--- src/rtl/inst_fetch_unit.sv ---
// Fetch stage: owns the pc, fetches opcode and movi constant bytes,
// presents one instruction per EXEC cycle to the control unit.
module inst_fetch_unit #(
  parameter int          ADDR_W   = 8,
  parameter logic [ADDR_W-1:0] RESET_PC = '0,
  parameter logic [4:0]  MOVI_OP  = 5'b00010
) (
  input  logic              clk,
  input  logic              rst,
  output logic              memReq,
  output logic [ADDR_W-1:0] memAddr,
  input  logic              memValid,
  input  logic [7:0]        memData,
  output logic [7:0]        inst,
  output logic              instValid,
  output logic [7:0]        constData,
  output logic              constValid,
  input  logic              loadAddr,
  input  logic [ADDR_W-1:0] jumpAddr,
  output logic [ADDR_W-1:0] pc
);

  typedef enum logic [1:0] {
    FETCH_OP,
    FETCH_CONST,
    EXEC
  } state_t;

  state_t            state, state_nxt;
  logic [ADDR_W-1:0] pc_nxt;
  logic [7:0]        ir, ir_nxt;
  logic [7:0]        cr, cr_nxt;
  logic              accept;
  logic              exec;

  assign exec    = (state == EXEC) && !rst;
  assign memReq  = (state != EXEC) && !rst;
  assign memAddr = pc;
  assign accept  = memReq && memValid;

  assign inst       = exec ? ir : 8'h00;
  assign instValid  = exec;
  assign constData  = cr;
  assign constValid = exec && (ir[7:3] == MOVI_OP);

  always_comb begin
    state_nxt = state;
    pc_nxt    = pc;
    ir_nxt    = ir;
    cr_nxt    = cr;
    unique case (state)
      FETCH_OP: begin
        if (accept) begin
          ir_nxt = memData;
          pc_nxt = pc + 1'b1;
          if (memData[7:3] == MOVI_OP)
            state_nxt = FETCH_CONST;
          else
            state_nxt = EXEC;
        end
      end
      FETCH_CONST: begin
        if (accept) begin
          cr_nxt    = memData;
          pc_nxt    = pc + 1'b1;
          state_nxt = EXEC;
        end
      end
      EXEC: begin
        if (loadAddr)
          pc_nxt = jumpAddr;
        state_nxt = FETCH_OP;
      end
      default: state_nxt = FETCH_OP;
    endcase
  end

  always_ff @(posedge clk) begin
    if (rst) begin
      state <= FETCH_OP;
      pc    <= RESET_PC;
      ir    <= 8'h00;
      cr    <= 8'h00;
    end else begin
      state <= state_nxt;
      pc    <= pc_nxt;
      ir    <= ir_nxt;
      cr    <= cr_nxt;
    end
  end

endmodule

--- config.mk ---
export PLATFORM = asap7
export DESIGN_NAME = inst_fetch_unit
export DESIGN_NICKNAME = d
export VERILOG_FILES = /design/src/rtl/inst_fetch_unit.sv
export SDC_FILE = /design/constraint.sdc
export NUM_CORES = 1
export LEC_CHECK = 0
export BUFFER_PORTS_ARGS = -buffer_cell BUFx2_ASAP7_75t_R
export CAP_MARGIN = 40
export CORE_ASPECT_RATIO = 0.8
export CORE_MARGIN = 2
export CORE_UTILIZATION = 55
export CORNER = TC
export CTS_CLUSTER_DIAMETER = 8
export DETAILED_ROUTE_END_ITERATION = 10
export GPL_TIMING_DRIVEN = 0
export HOLD_SLACK_MARGIN = 12.0
export PLACE_DENSITY_LB_ADDON = 0.2
export REMOVE_ABC_BUFFERS = 1
export SYNTH_ARGS = -nofsm -noshare
export SYNTH_HDL_FRONTEND = slang
export SYNTH_SLANG_ARGS = --single-unit
--- constraint.sdc ---
# times in ps, capacitances in fF
create_clock -name clk -period 500 [get_ports clk]
set_input_delay 125 -clock clk [delete_from_list [all_inputs] [get_ports clk]]
set_output_delay 125 -clock clk [all_outputs]
set_load 2 [all_outputs]
## Yosys cells after proc, flatten, opt, wreduce, memory -nomap -nowiden

Cells that the tools add are included.

| word-level totals | value |
|---|---|
| flip-flop bits (word level) | 26 |
| output and inout bits | 35 |
| input port bits | 20 |

| operators by class | value |
|---|---|
| reduce and logical (&&, ||, !) cells | 12 |
| mux-type cells | 8 |
| equal/unequal tests | 9 |
| add/sub/neg operators | 1 |

Operator list:

| kind | number |
|---|---|
| 2-to-1 mux 8 bit | 3 |
| case mux 8 bit (2 select lines) | 1 |
| == test 5 x 2 -> 1 bit (second input constant) | 2 |
| adder 8 x 1 -> 8 bit (second input constant) | 1 |
| != test 2 bit (second input constant) | 4 |
| 2-to-1 mux 2 bit | 3 |
| AND reduction 2 bit | 3 |
| logical AND 1 bit | 4 |
| case mux 2 bit (2 select lines) | 1 |
| AND reduction 3 bit | 1 |
| == test 2 x 1 -> 1 bit (second input constant) | 1 |
| == test 2 bit (second input constant) | 1 |
| logical NOT 2 bit | 1 |
| != test 2 x 1 -> 1 bit (second input constant) | 1 |
| nonzero test 2 bit | 1 |
| OR reduction 2 bit | 1 |
| logical NOT 1 bit | 1 |

## Logic depth before layout (Yosys ltp)

Gate-level depths: netlist of the first run.

| depth | value |
|---|---|
| depth after elaboration | 5 |
| mapped depth | 7 |

## Worst setup path before layout of the first run

No wires, ideal clock.

| timing | value |
|---|---|
| kind | in2out |
| start point | input rst |
| end point | output constValid |
| arrival | 273.0 ps |
| data required time | 375.0 ps |
| buffers on the path | 2 |
| setup slack | 102.0 ps |
| stages | 5 |
| cell sequence | BUFx3 > OR3x1 > BUFx3 > NOR2x2 > AND5x1 |

| between the ends | value |
|---|---|
| cells in the longest elaborated chain, start to end | 3 |

RTL lines:

| element | line | source |
|---|---|---|
| start, declared | 9 | `input logic rst,` |
| logical NOT 1 bit | 36 | `assign exec = (state == EXEC) && !rst;` |
| logical AND 1 bit | 36 |  |
| logical AND 1 bit | 44 | `assign constValid = exec && (ir[7:3] == MOVI_OP);` |
| end, declared | 17 | `output logic constValid,` |

No other way between the ends.

## Worst setup path in the final report of the first run

| timing | value |
|---|---|
| start point | register state[1] |
| end point | output constValid |

| between the ends | value |
|---|---|
| cells in the longest elaborated chain, start to end | 3 |

RTL lines:

| element | line | source |
|---|---|---|
| start, declared | 29 | `state_t state, state_nxt;` |
| start signal, assigned | 85 | `state <= state_nxt;` |
| == test 2 bit | 36 |  |
| logical AND 1 bit | 36 |  |
| logical AND 1 bit | 44 |  |

No other way between the ends.

==> impl_metrics.tcl, run 1 <==
set metrics [dict create \
    yosys.area_share.simple 0.246 \
    max_stage_delay_ps 122 \
    cts.clk_slew.worst_paths_ps 47 \
    die_area_um2 101 \
    leakage_uw 0.0220 \
    wl_m3_um 203 \
    num_antenna_cells 0 \
    grtUsageTotal 0.0541 \
    status "finished clean" \
    worst-path-buf-inv 1 \
    layout.cells.non_filler 249 \
    worstMarginPinSlew_ps 170 \
    rsz0062_at_grt "false" \
    ys_types 23 \
    critPathCaptureType "output pin" \
    whs_ps 63.4 \
    most-common-layout-cells "BUFx2 (57), DFFHQNx1 (26), INVx1 (22)" \
    core-area_um2 34.4 \
    vias 1625 \
    ys_seq_area_frac 0.376 \
    root_buffer "BUFx2" \
    fin_crit_ps 478 \
    maxSlewHeadroom 0.468 \
    grt_pass1_vias 1541 \
    place_congestion 0.523 \
    cts_sinks 26 \
    die_h_um 9.41 \
    layout_commonest_cell "BUFx2" \
    cts_tree "done" \
    dp_cells 245 \
    wl_per_cell_um 1.78 \
    maxCapViolCount 0 \
    post_synth_inst_count 170 \
    dr.pass1.iters 4 \
    nets 232 \
    grt.overflow.total 0 \
    drive_gt1_frac 0.417 \
    finalWirelength_um 444 \
    maxSlewViolCount 0 \
    cts_htree_levels 1 \
    viasPerCell 6.53 \
    clockBufferDepth 2 \
    fin_worst_skew_ps 4.88 \
    p_int_uw 83.5 \
    wl_m4_um 48 \
    p_sw_frac 0.298 \
    crit_type "reg -> out" \
    slowest_stage "DFFHQNx1" \
    cp.arrival_ps 353 \
    ant_nets 0 \
    powerDensity_nw_per_um2 4920 \
    power.switching_uw 35.4 \
    io_buffer_count 54 \
    io_pins 55 \
    synth_compound_area_frac 0.258 \
    synth_fa_ha_area_frac 0 \
    hold_violations 0 \
    die_x_um 10.8 \
    first_iter_violations 84 \
    critPathMaxFanout 21 \
    synth_comb_area_leader "compound AO/OA/AOI/OAI gates" \
    cts_buffers 3 \
    critPathTopFamily "simple AND/OR/NAND/NOR gates" \
    num_rows 19 \
    cts-resized-gates 0 \
    clk_latency_ps 51 \
    grt_max_degree 24 \
    peakVddDrop_mv 1.64 \
    synthXorXnorAreaFrac 0 \
    fin_area_um2 24.2 \
    drc 0 \
    cts_hold_buf 0 \
    clockPowerShare 0.221 \
    area_growth_pct 19.9 \
    yosys_warnings 1 \
    hold_class "reg -> reg" \
    placed_cell_area_um2 23.9 \
    highest_layer "M5" \
    postCtsSetupBuffers 0 \
    initial_core_util 0.587 \
    syn_area_um2 20.2 \
    cp-start-kind "register" \
    yosys_register_bits 26 \
    timing.fmax_mhz 2090 \
    grt_pass1_wl_um 719 \
    dpl.hpwl_um 363 \
    avgSynthCellArea_um2 0.119 \
    fin_crit_sh 0.956 \
    setup_violations 0 \
    drt-m2-wl_um 170 \
    power_frac_seq 0.578 \
    power_frac_comb 0.201 \
    crit_required_ps 375 \
    setup_tns_ps 0 \
    worstPathCellList "OR3x1, NOR2x2, AND5x1, BUFx2" \
]
[flip-flops by register name (all words and copies together) (netlist names)]
register / cells
constData: 8
ir: 8
memAddr: 8
state: 2
[per-stage QoR]
stage	util	setup slack [ps]	power, uW
after detailed placement	0.695	59.2	95.6
final	0.703	21.8	119
after global routing	0.703	6.84	123
after CTS	0.703	23.1	119
after floorplan	-	117	87.2
after global placement	0.695	60.4	95.1
[power groups by stage]
stage | combinational (uW) | sequential (uW) | clock (uW)
3_5_place_dp | 24.0 | 71.6 | 0
5_1_grt | 25.2 | 69.1 | 28.6
3_3_place_gp | 23.7 | 71.5 | 0
6_report | 23.9 | 68.7 | 26.3
2_1_floorplan | 16.0 | 71.1 | 0
4_1_cts | 24.1 | 68.7 | 26.5
[cells by family (layout without fill, tap and decap cells)]
group / after synthesis / in the layout
AO/OA/AOI/OAI: 49 / 49
flip-flops: 26 / 26
AND/OR/NAND/NOR: 54 / 54
buffers and inverters: 41 / 82
[worst register-to-register path, delay by kind of cell (launching register included)]
kind / cells / stage delay, ps
flip-flops: 1 / 122
AO/OA/AOI/OAI: 3 / 109
buffers and inverters: 1 / 53
AND/OR/NAND/NOR: 1 / 36
[synthesized netlist by cell type, drive strengths merged]
library cell / n / area (um2)
OR4: 3 / 0.306
OR3: 10 / 0.875
NOR2: 10 / 0.933
AND4: 3 / 0.306
INV: 24 / 1.08
OA211: 19 / 2.22
AOI211: 1 / 0.175
AND3: 3 / 0.262
AO21: 19 / 1.66
BUF: 17 / 1.33
AO32: 1 / 0.131
AND2: 2 / 0.175
NAND2: 20 / 1.81
AND5: 1 / 0.117
OR2: 2 / 0.175
AOI21: 4 / 0.467
OAI21: 3 / 0.350
DFFHQN: 26 / 7.58
OA21: 2 / 0.204
[per-layer routing]
layer,vias to the layer above,track usage
M5,0,0.0149
M6,0,0
M2,829,0.119
M7,-,0
M3,111,0.102
M1,649,-
M4,36,0.0273
[layout make-up]
class,instances,area [um2]
clock buffer,3,0.219
clock inverter,1,0.0729
fill,185,10.2
inverter,24,1.08
multi-input combinational,103,10.2
sequential,26,7.58
tap,38,1.11
timing repair buffer,54,3.94
[worst paths after layout]
kind | cells past startpoint | end | slack [ps] | from
setup / recovery | 4 | constValid | 22 | state[1]
hold / removal | 1 | memAddr[3] | 63 | memAddr[3]
setup reg to reg | 5 | memAddr[3] | 165 | state[1]
hold reg to reg | 1 | memAddr[3] | 63 | memAddr[3]
No activity file was read; power rests on OpenSTA's default activity.
==> run 2: changes to the inputs <==
--- a/config.mk
+++ b/config.mk
@@ -16,7 +16,6 @@
 export GPL_TIMING_DRIVEN = 0
 export HOLD_SLACK_MARGIN = 12.0
 export PLACE_DENSITY_LB_ADDON = 0.2
-export REMOVE_ABC_BUFFERS = 1
 export SYNTH_ARGS = -nofsm -noshare
 export SYNTH_HDL_FRONTEND = slang
 export SYNTH_SLANG_ARGS = --single-unit
==> run 2 against run 1 <==
Against the previous run: sequential share of layout area decreased by 1.5 points; register-to-register slack better by 72 ps; utilization grew 3.7 points; clock skew shrank 0.61 ps; power is 2.5% higher; setup slack gained 54 ps; sequential cell count unchanged; non-clock buffer count up 16; cell area increased by 5.2%; clock-buffer cell count did not move.
==> impl_metrics.tcl, run 2 (synthesized netlist as in run 1, its figures left out) <==
set metrics [dict create \
    die_h_um 9.41 \
    timing.fmax_mhz 2360 \
    cts_htree_levels 1 \
    setup_tns_ps 0 \
    fin_worst_skew_ps 4.27 \
    cts_tree "done" \
    r2r_slack_ps 237 \
    grt_pass1_vias 1611 \
    cts_buffers 3 \
    cts_sinks 26 \
    dr.pass1.iters 2 \
    placed_cell_area_um2 25.1 \
    setup_violations 0 \
    grt_pass1_wl_um 758 \
    peakVddDrop_mv 1.61 \
    hold_class "reg -> reg" \
    critPathMaxFanout 9 \
    num_antenna_cells 0 \
    r2r_cells 5 \
    endpoint "constValid" \
    place_congestion 0.498 \
    n_fill_cell 206 \
    drt-m2-wl_um 186 \
    postCtsSetupBuffers 0 \
    viasPerCell 6.70 \
    cp.arrival_ps 299 \
    crit_required_ps 375 \
    layout_commonest_cell "BUFx2" \
    crit_type "reg -> out" \
    r2r-end "memAddr[6]" \
    leakage_uw 0.0240 \
    cts-resized-gates 0 \
    whs_ps 62.6 \
    cp-start-kind "register" \
    num_rows 19 \
    core-area_um2 34.4 \
    grt.overflow.total 0 \
    io_pins 55 \
    powerDensity_nw_per_um2 4800 \
    status "finished clean" \
    die_area_um2 101 \
    finalWirelength_um 485 \
    fin_crit_ps 424 \
    ant_nets 0 \
    hold_violations 0 \
    first_iter_violations 37 \
    maxSlewHeadroom 0.774 \
    nets 248 \
    cts.clk_slew.worst_paths_ps 47 \
    multi_input_area_um2 10.2 \
    wl_per_cell_um 1.83 \
    timing.rr.start "memAddr[0]" \
    clk_latency_ps 52 \
    rsz0062_at_grt "false" \
    drive_gt1_frac 0.458 \
    critPathCaptureType "output pin" \
    worstMarginPinSlew_ps 72.4 \
    syn_nets 190 \
    fin_area_um2 25.4 \
    maxCapViolCount 0 \
    vias 1776 \
    wl_m4_um 61 \
    regArea_um2 7.58 \
    initial_core_util 0.587 \
    most-common-layout-cells "BUFx2 (67), DFFHQNx1 (26), INVx1 (22)" \
    area_growth_pct 26.1 \
    root_buffer "BUFx2" \
    grt_max_degree 16 \
    worstSetupStartpoint "state[0]" \
    grtUsageTotal 0.0578 \
    cts_hold_buf 0 \
    drc 0 \
    io_buffer_count 53 \
    fin_crit_sh 0.849 \
    die_x_um 10.8 \
    clockBufferDepth 2 \
    dpl.hpwl_um 389 \
    wl_m3_um 201 \
    maxSlewViolCount 0 \
]
run 2: cell count changes in the layout (fill, tap and decap cells not counted), sizes merged:
cell,delta
BUF,+16
run 2: critical path, cell delays in order, from the launching register on:
cell	delay [ps]
DFFHQNx1	82
INVx1	24
OR3x1	32
BUFx3	30
NOR2x2	14
AND5x1	41
BUFx2	23
run 2: metal layers:
metal / up-vias / share of wire / global-route usage
M1: 681 / - / -
M2: 923 / 0.38 / 0.132
M3: 138 / 0.41 / 0.0985
M4: 34 / 0.13 / 0.0285
M5: 0 / 0.072 / 0.0265
M6: 0 / 0 / 0
M7: - / 0 / 0
run 2: final cells by class:
type                            count  share of cell area
Multi-Input combinational cell    103               0.400
Timing Repair Buffer               53               0.152
Tap cell                           38              0.0436
Inverter                           24              0.0425
Clock inverter                      1             0.00287
Sequential cell                    26               0.298
Clock buffer                        3             0.00861
Buffer                             17              0.0522
run 2: worst min-delay path by stage:
stage,slack (ps),endpoint,cells after the start,start
CTS,62,memAddr[3],1,memAddr[3]
global route,65,memAddr[3],1,memAddr[3]
floorplan,60,memAddr[3],1,memAddr[3]
detailed placement,63,memAddr[3],1,memAddr[3]
finish,63,memAddr[3],1,memAddr[3]
global placement,62,memAddr[3],1,memAddr[3]
run 2: report_power, final:
group          switching, uW  internal [uW]  total (uW)
Combinational           14.0           13.1        27.2
Clock                   19.6           7.14        26.8
Sequential              3.01           64.9        67.9
Total                   36.6           85.2         122
run 2: stage by stage:
stage | worst slack, ps | power, uW | util | instances
after floorplan | 102 | 89.8 | - | 170
after global placement | 82.5 | 97.5 | 0.731 | 261
after detailed placement | 82.9 | 97.9 | 0.731 | 261
after CTS | 74.3 | 122 | 0.740 | 265
after global routing | 66.7 | 125 | 0.740 | 265
final | 75.6 | 122 | 0.740 | 265
==> run 3: changes to the inputs <==
--- a/config.mk
+++ b/config.mk
@@ -9,7 +9,7 @@
 export CAP_MARGIN = 40
 export CORE_ASPECT_RATIO = 0.8
 export CORE_MARGIN = 2
-export CORE_UTILIZATION = 55
+export CORE_UTILIZATION = 46
 export CORNER = TC
 export CTS_CLUSTER_DIAMETER = 8
 export DETAILED_ROUTE_END_ITERATION = 10
==> constraint.sdc (replaced) <==
# times in ps, capacitances in fF
create_clock -name clk -period 390 [get_ports clk]
set_input_delay 97.5 -clock clk [delete_from_list [all_inputs] [get_ports clk]]
set_output_delay 97.5 -clock clk [all_outputs]
set_load 2 [all_outputs]
==> run 3 against run 2 <==
Against the previous run: first-iteration DRC count fell by 11%; global-route usage shrank 0.85 points; wire length fell by 4.3%; clock-buffer cell count grew 1; combinational power grew 32%; sequential cell count unchanged; utilization fell by 12 points; cell area up 1.9%; hold slack worse by 4.1 ps.
==> impl_metrics.tcl, run 3 (synthesized netlist as in run 1, its figures left out) <==
set metrics [dict create \
    most-common-layout-cells "BUFx2 (67), DFFHQNx1 (26), INVx1 (22)" \
    wl_m3_um 185 \
    hold_violations 0 \
    maxSlewViolCount 0 \
    fin_crit_sh 0.962 \
    finalWirelength_um 464 \
    pre_cts_ws_ps 26.4 \
    cp.arrival_ps 278 \
    worstPathCellList "BUFx6f, OR3x1, BUFx3, NOR2x2, AND5x1, BUFx2" \
    cp-start-kind "register" \
    wl_m4_um 47 \
    leakage_uw 0.0247 \
    crit_type "reg -> out" \
    clockPowerShare 0.230 \
    fin_crit_ps 375 \
    num_antenna_cells 0 \
    power_frac_comb 0.225 \
    dr.pass1.iters 2 \
    clockBufferDepth 2 \
    n_fill_cell 244 \
    drive_gt1_frac 0.465 \
    viasPerCell 6.13 \
    die_x_um 11.4 \
    final.setup.worst_slack_ps 14.7 \
    p_int_uw 114 \
    regArea_um2 7.58 \
    layout_commonest_cell "BUFx2" \
    dpl.hpwl_um 381 \
    wl_per_cell_um 1.71 \
    cts_hold_buf 0 \
    maxCapViolCount 0 \
    core-area_um2 41.6 \
    critPathMaxFanout 9 \
    powerDensity_nw_per_um2 6150 \
    clk_latency_ps 51 \
    dp_cells 265 \
    io_pins 55 \
    root_buffer "BUFx2" \
    syn_nets 190 \
    first_iter_violations 33 \
    cts_tree "done" \
    grt.overflow.total 0 \
    rsz0062_at_grt "false" \
    p_sw_frac 0.287 \
    power.switching_uw 45.7 \
    place_congestion 0.535 \
    maxSlewHeadroom 0.781 \
    crit_required_ps 293 \
    max_stage_delay_ps 66 \
    grt_max_degree 15 \
    drc 0 \
    die_h_um 9.92 \
    hold_class "in -> reg" \
    grtUsageTotal 0.0493 \
    slowest_stage "DFFHQNx1" \
    ant_nets 0 \
    layout.cells.non_filler 272 \
    die_area_um2 113 \
    initial_core_util 0.484 \
    nets 251 \
    drt-m2-wl_um 199 \
    cts_htree_levels 1 \
    grt_pass1_wl_um 728 \
    multi_input_area_um2 10.2 \
    cts.clk_slew.worst_paths_ps 45 \
    vias 1668 \
    worstMarginPinSlew_ps 70.1 \
    peakVddDrop_mv 2.48 \
    status "finished clean" \
    area_growth_pct 28.5 \
    grt_pass1_vias 1548 \
    setup_violations 0 \
    num_rows 21 \
    io_buffer_count 53 \
    setup_tns_ps 0 \
    timing.fmax_mhz 2660 \
    cts_buffers 3 \
    critPathCaptureType "output pin" \
    fin_worst_skew_ps 5.13 \
    cts_sinks 26 \
    power_frac_seq 0.545 \
]
[run 3: cell count changes in the layout (fill, tap and decap cells not counted)]
| cell | delta |
|---|---|
| BUFx3 | +2 |
| BUFx4f | +1 |
| BUFx6f | +1 |
| INVx3 | -1 |
[run 3: critical path: cells and delay by family (launching register included)]
family | cells | cell delay [ps]
and+or+nand+nor | 3 | 83
buffers and inverters | 3 | 76
DFF | 1 | 66
[run 3: power groups by stage]
stage	sequential, uW	combinational [uW]	clock (uW)
floorplan	90.3	24.8	0
global placement	90.7	34.6	0
detailed placement	90.7	34.8	0
CTS	86.9	35.8	37.1
global route	87.1	37.7	39.2
finish	86.8	35.8	36.5
[run 3: what timing repair did]
action | CTS | global route
gates resized for setup | 1 | 0
setup buffers | 2 | 1
endpoints found under the setup margin | 1 | 1
cloned | 0 | 0
[run 3: metrics by stage]
step / util / area, um2 / power (uW) / hold WS (ps)
6_report: 0.622 / 25.9 / 159 / 58.6
5_1_grt: 0.622 / 25.9 / 164 / 56.0
4_1_cts: 0.620 / 25.8 / 160 / 57.4
3_5_place_dp: 0.606 / 25.2 / 125 / 65.6
3_3_place_gp: 0.606 / 25.2 / 125 / 63.0
2_1_floorplan: - / 20.1 / 115 / 59.9
[run 3: layout make-up]
cell class                 instances  area share
buffer                            17      0.0535
tap                               42      0.0473
clock buffer                       4      0.0130
multi-input combinational        103       0.392
inverter                          24      0.0417
sequential                        26       0.293
timing repair buffer              56       0.159
[run 3: path summary, 6_finish.rpt]
path | cells after the start | slack [ps] | endpoint | start
max reg2reg | 5 | 127 | memAddr[6] | memAddr[1]
max | 6 | 15 | constValid | state[1]
min reg2reg | 1 | 64 | memAddr[3] | memAddr[3]
min | 2 | 59 | memAddr[7] | rst
[run 3: per-layer routing]
metal / global-route usage / up-vias / share of wire
M3: 0.0844 / 102 / 0.40
M6: 0 / 0 / 0
M2: 0.115 / 842 / 0.43
M1: - / 687 / -
M7: 0 / - / 0
M5: 0.0168 / 0 / 0.067
M4: 0.0266 / 37 / 0.10
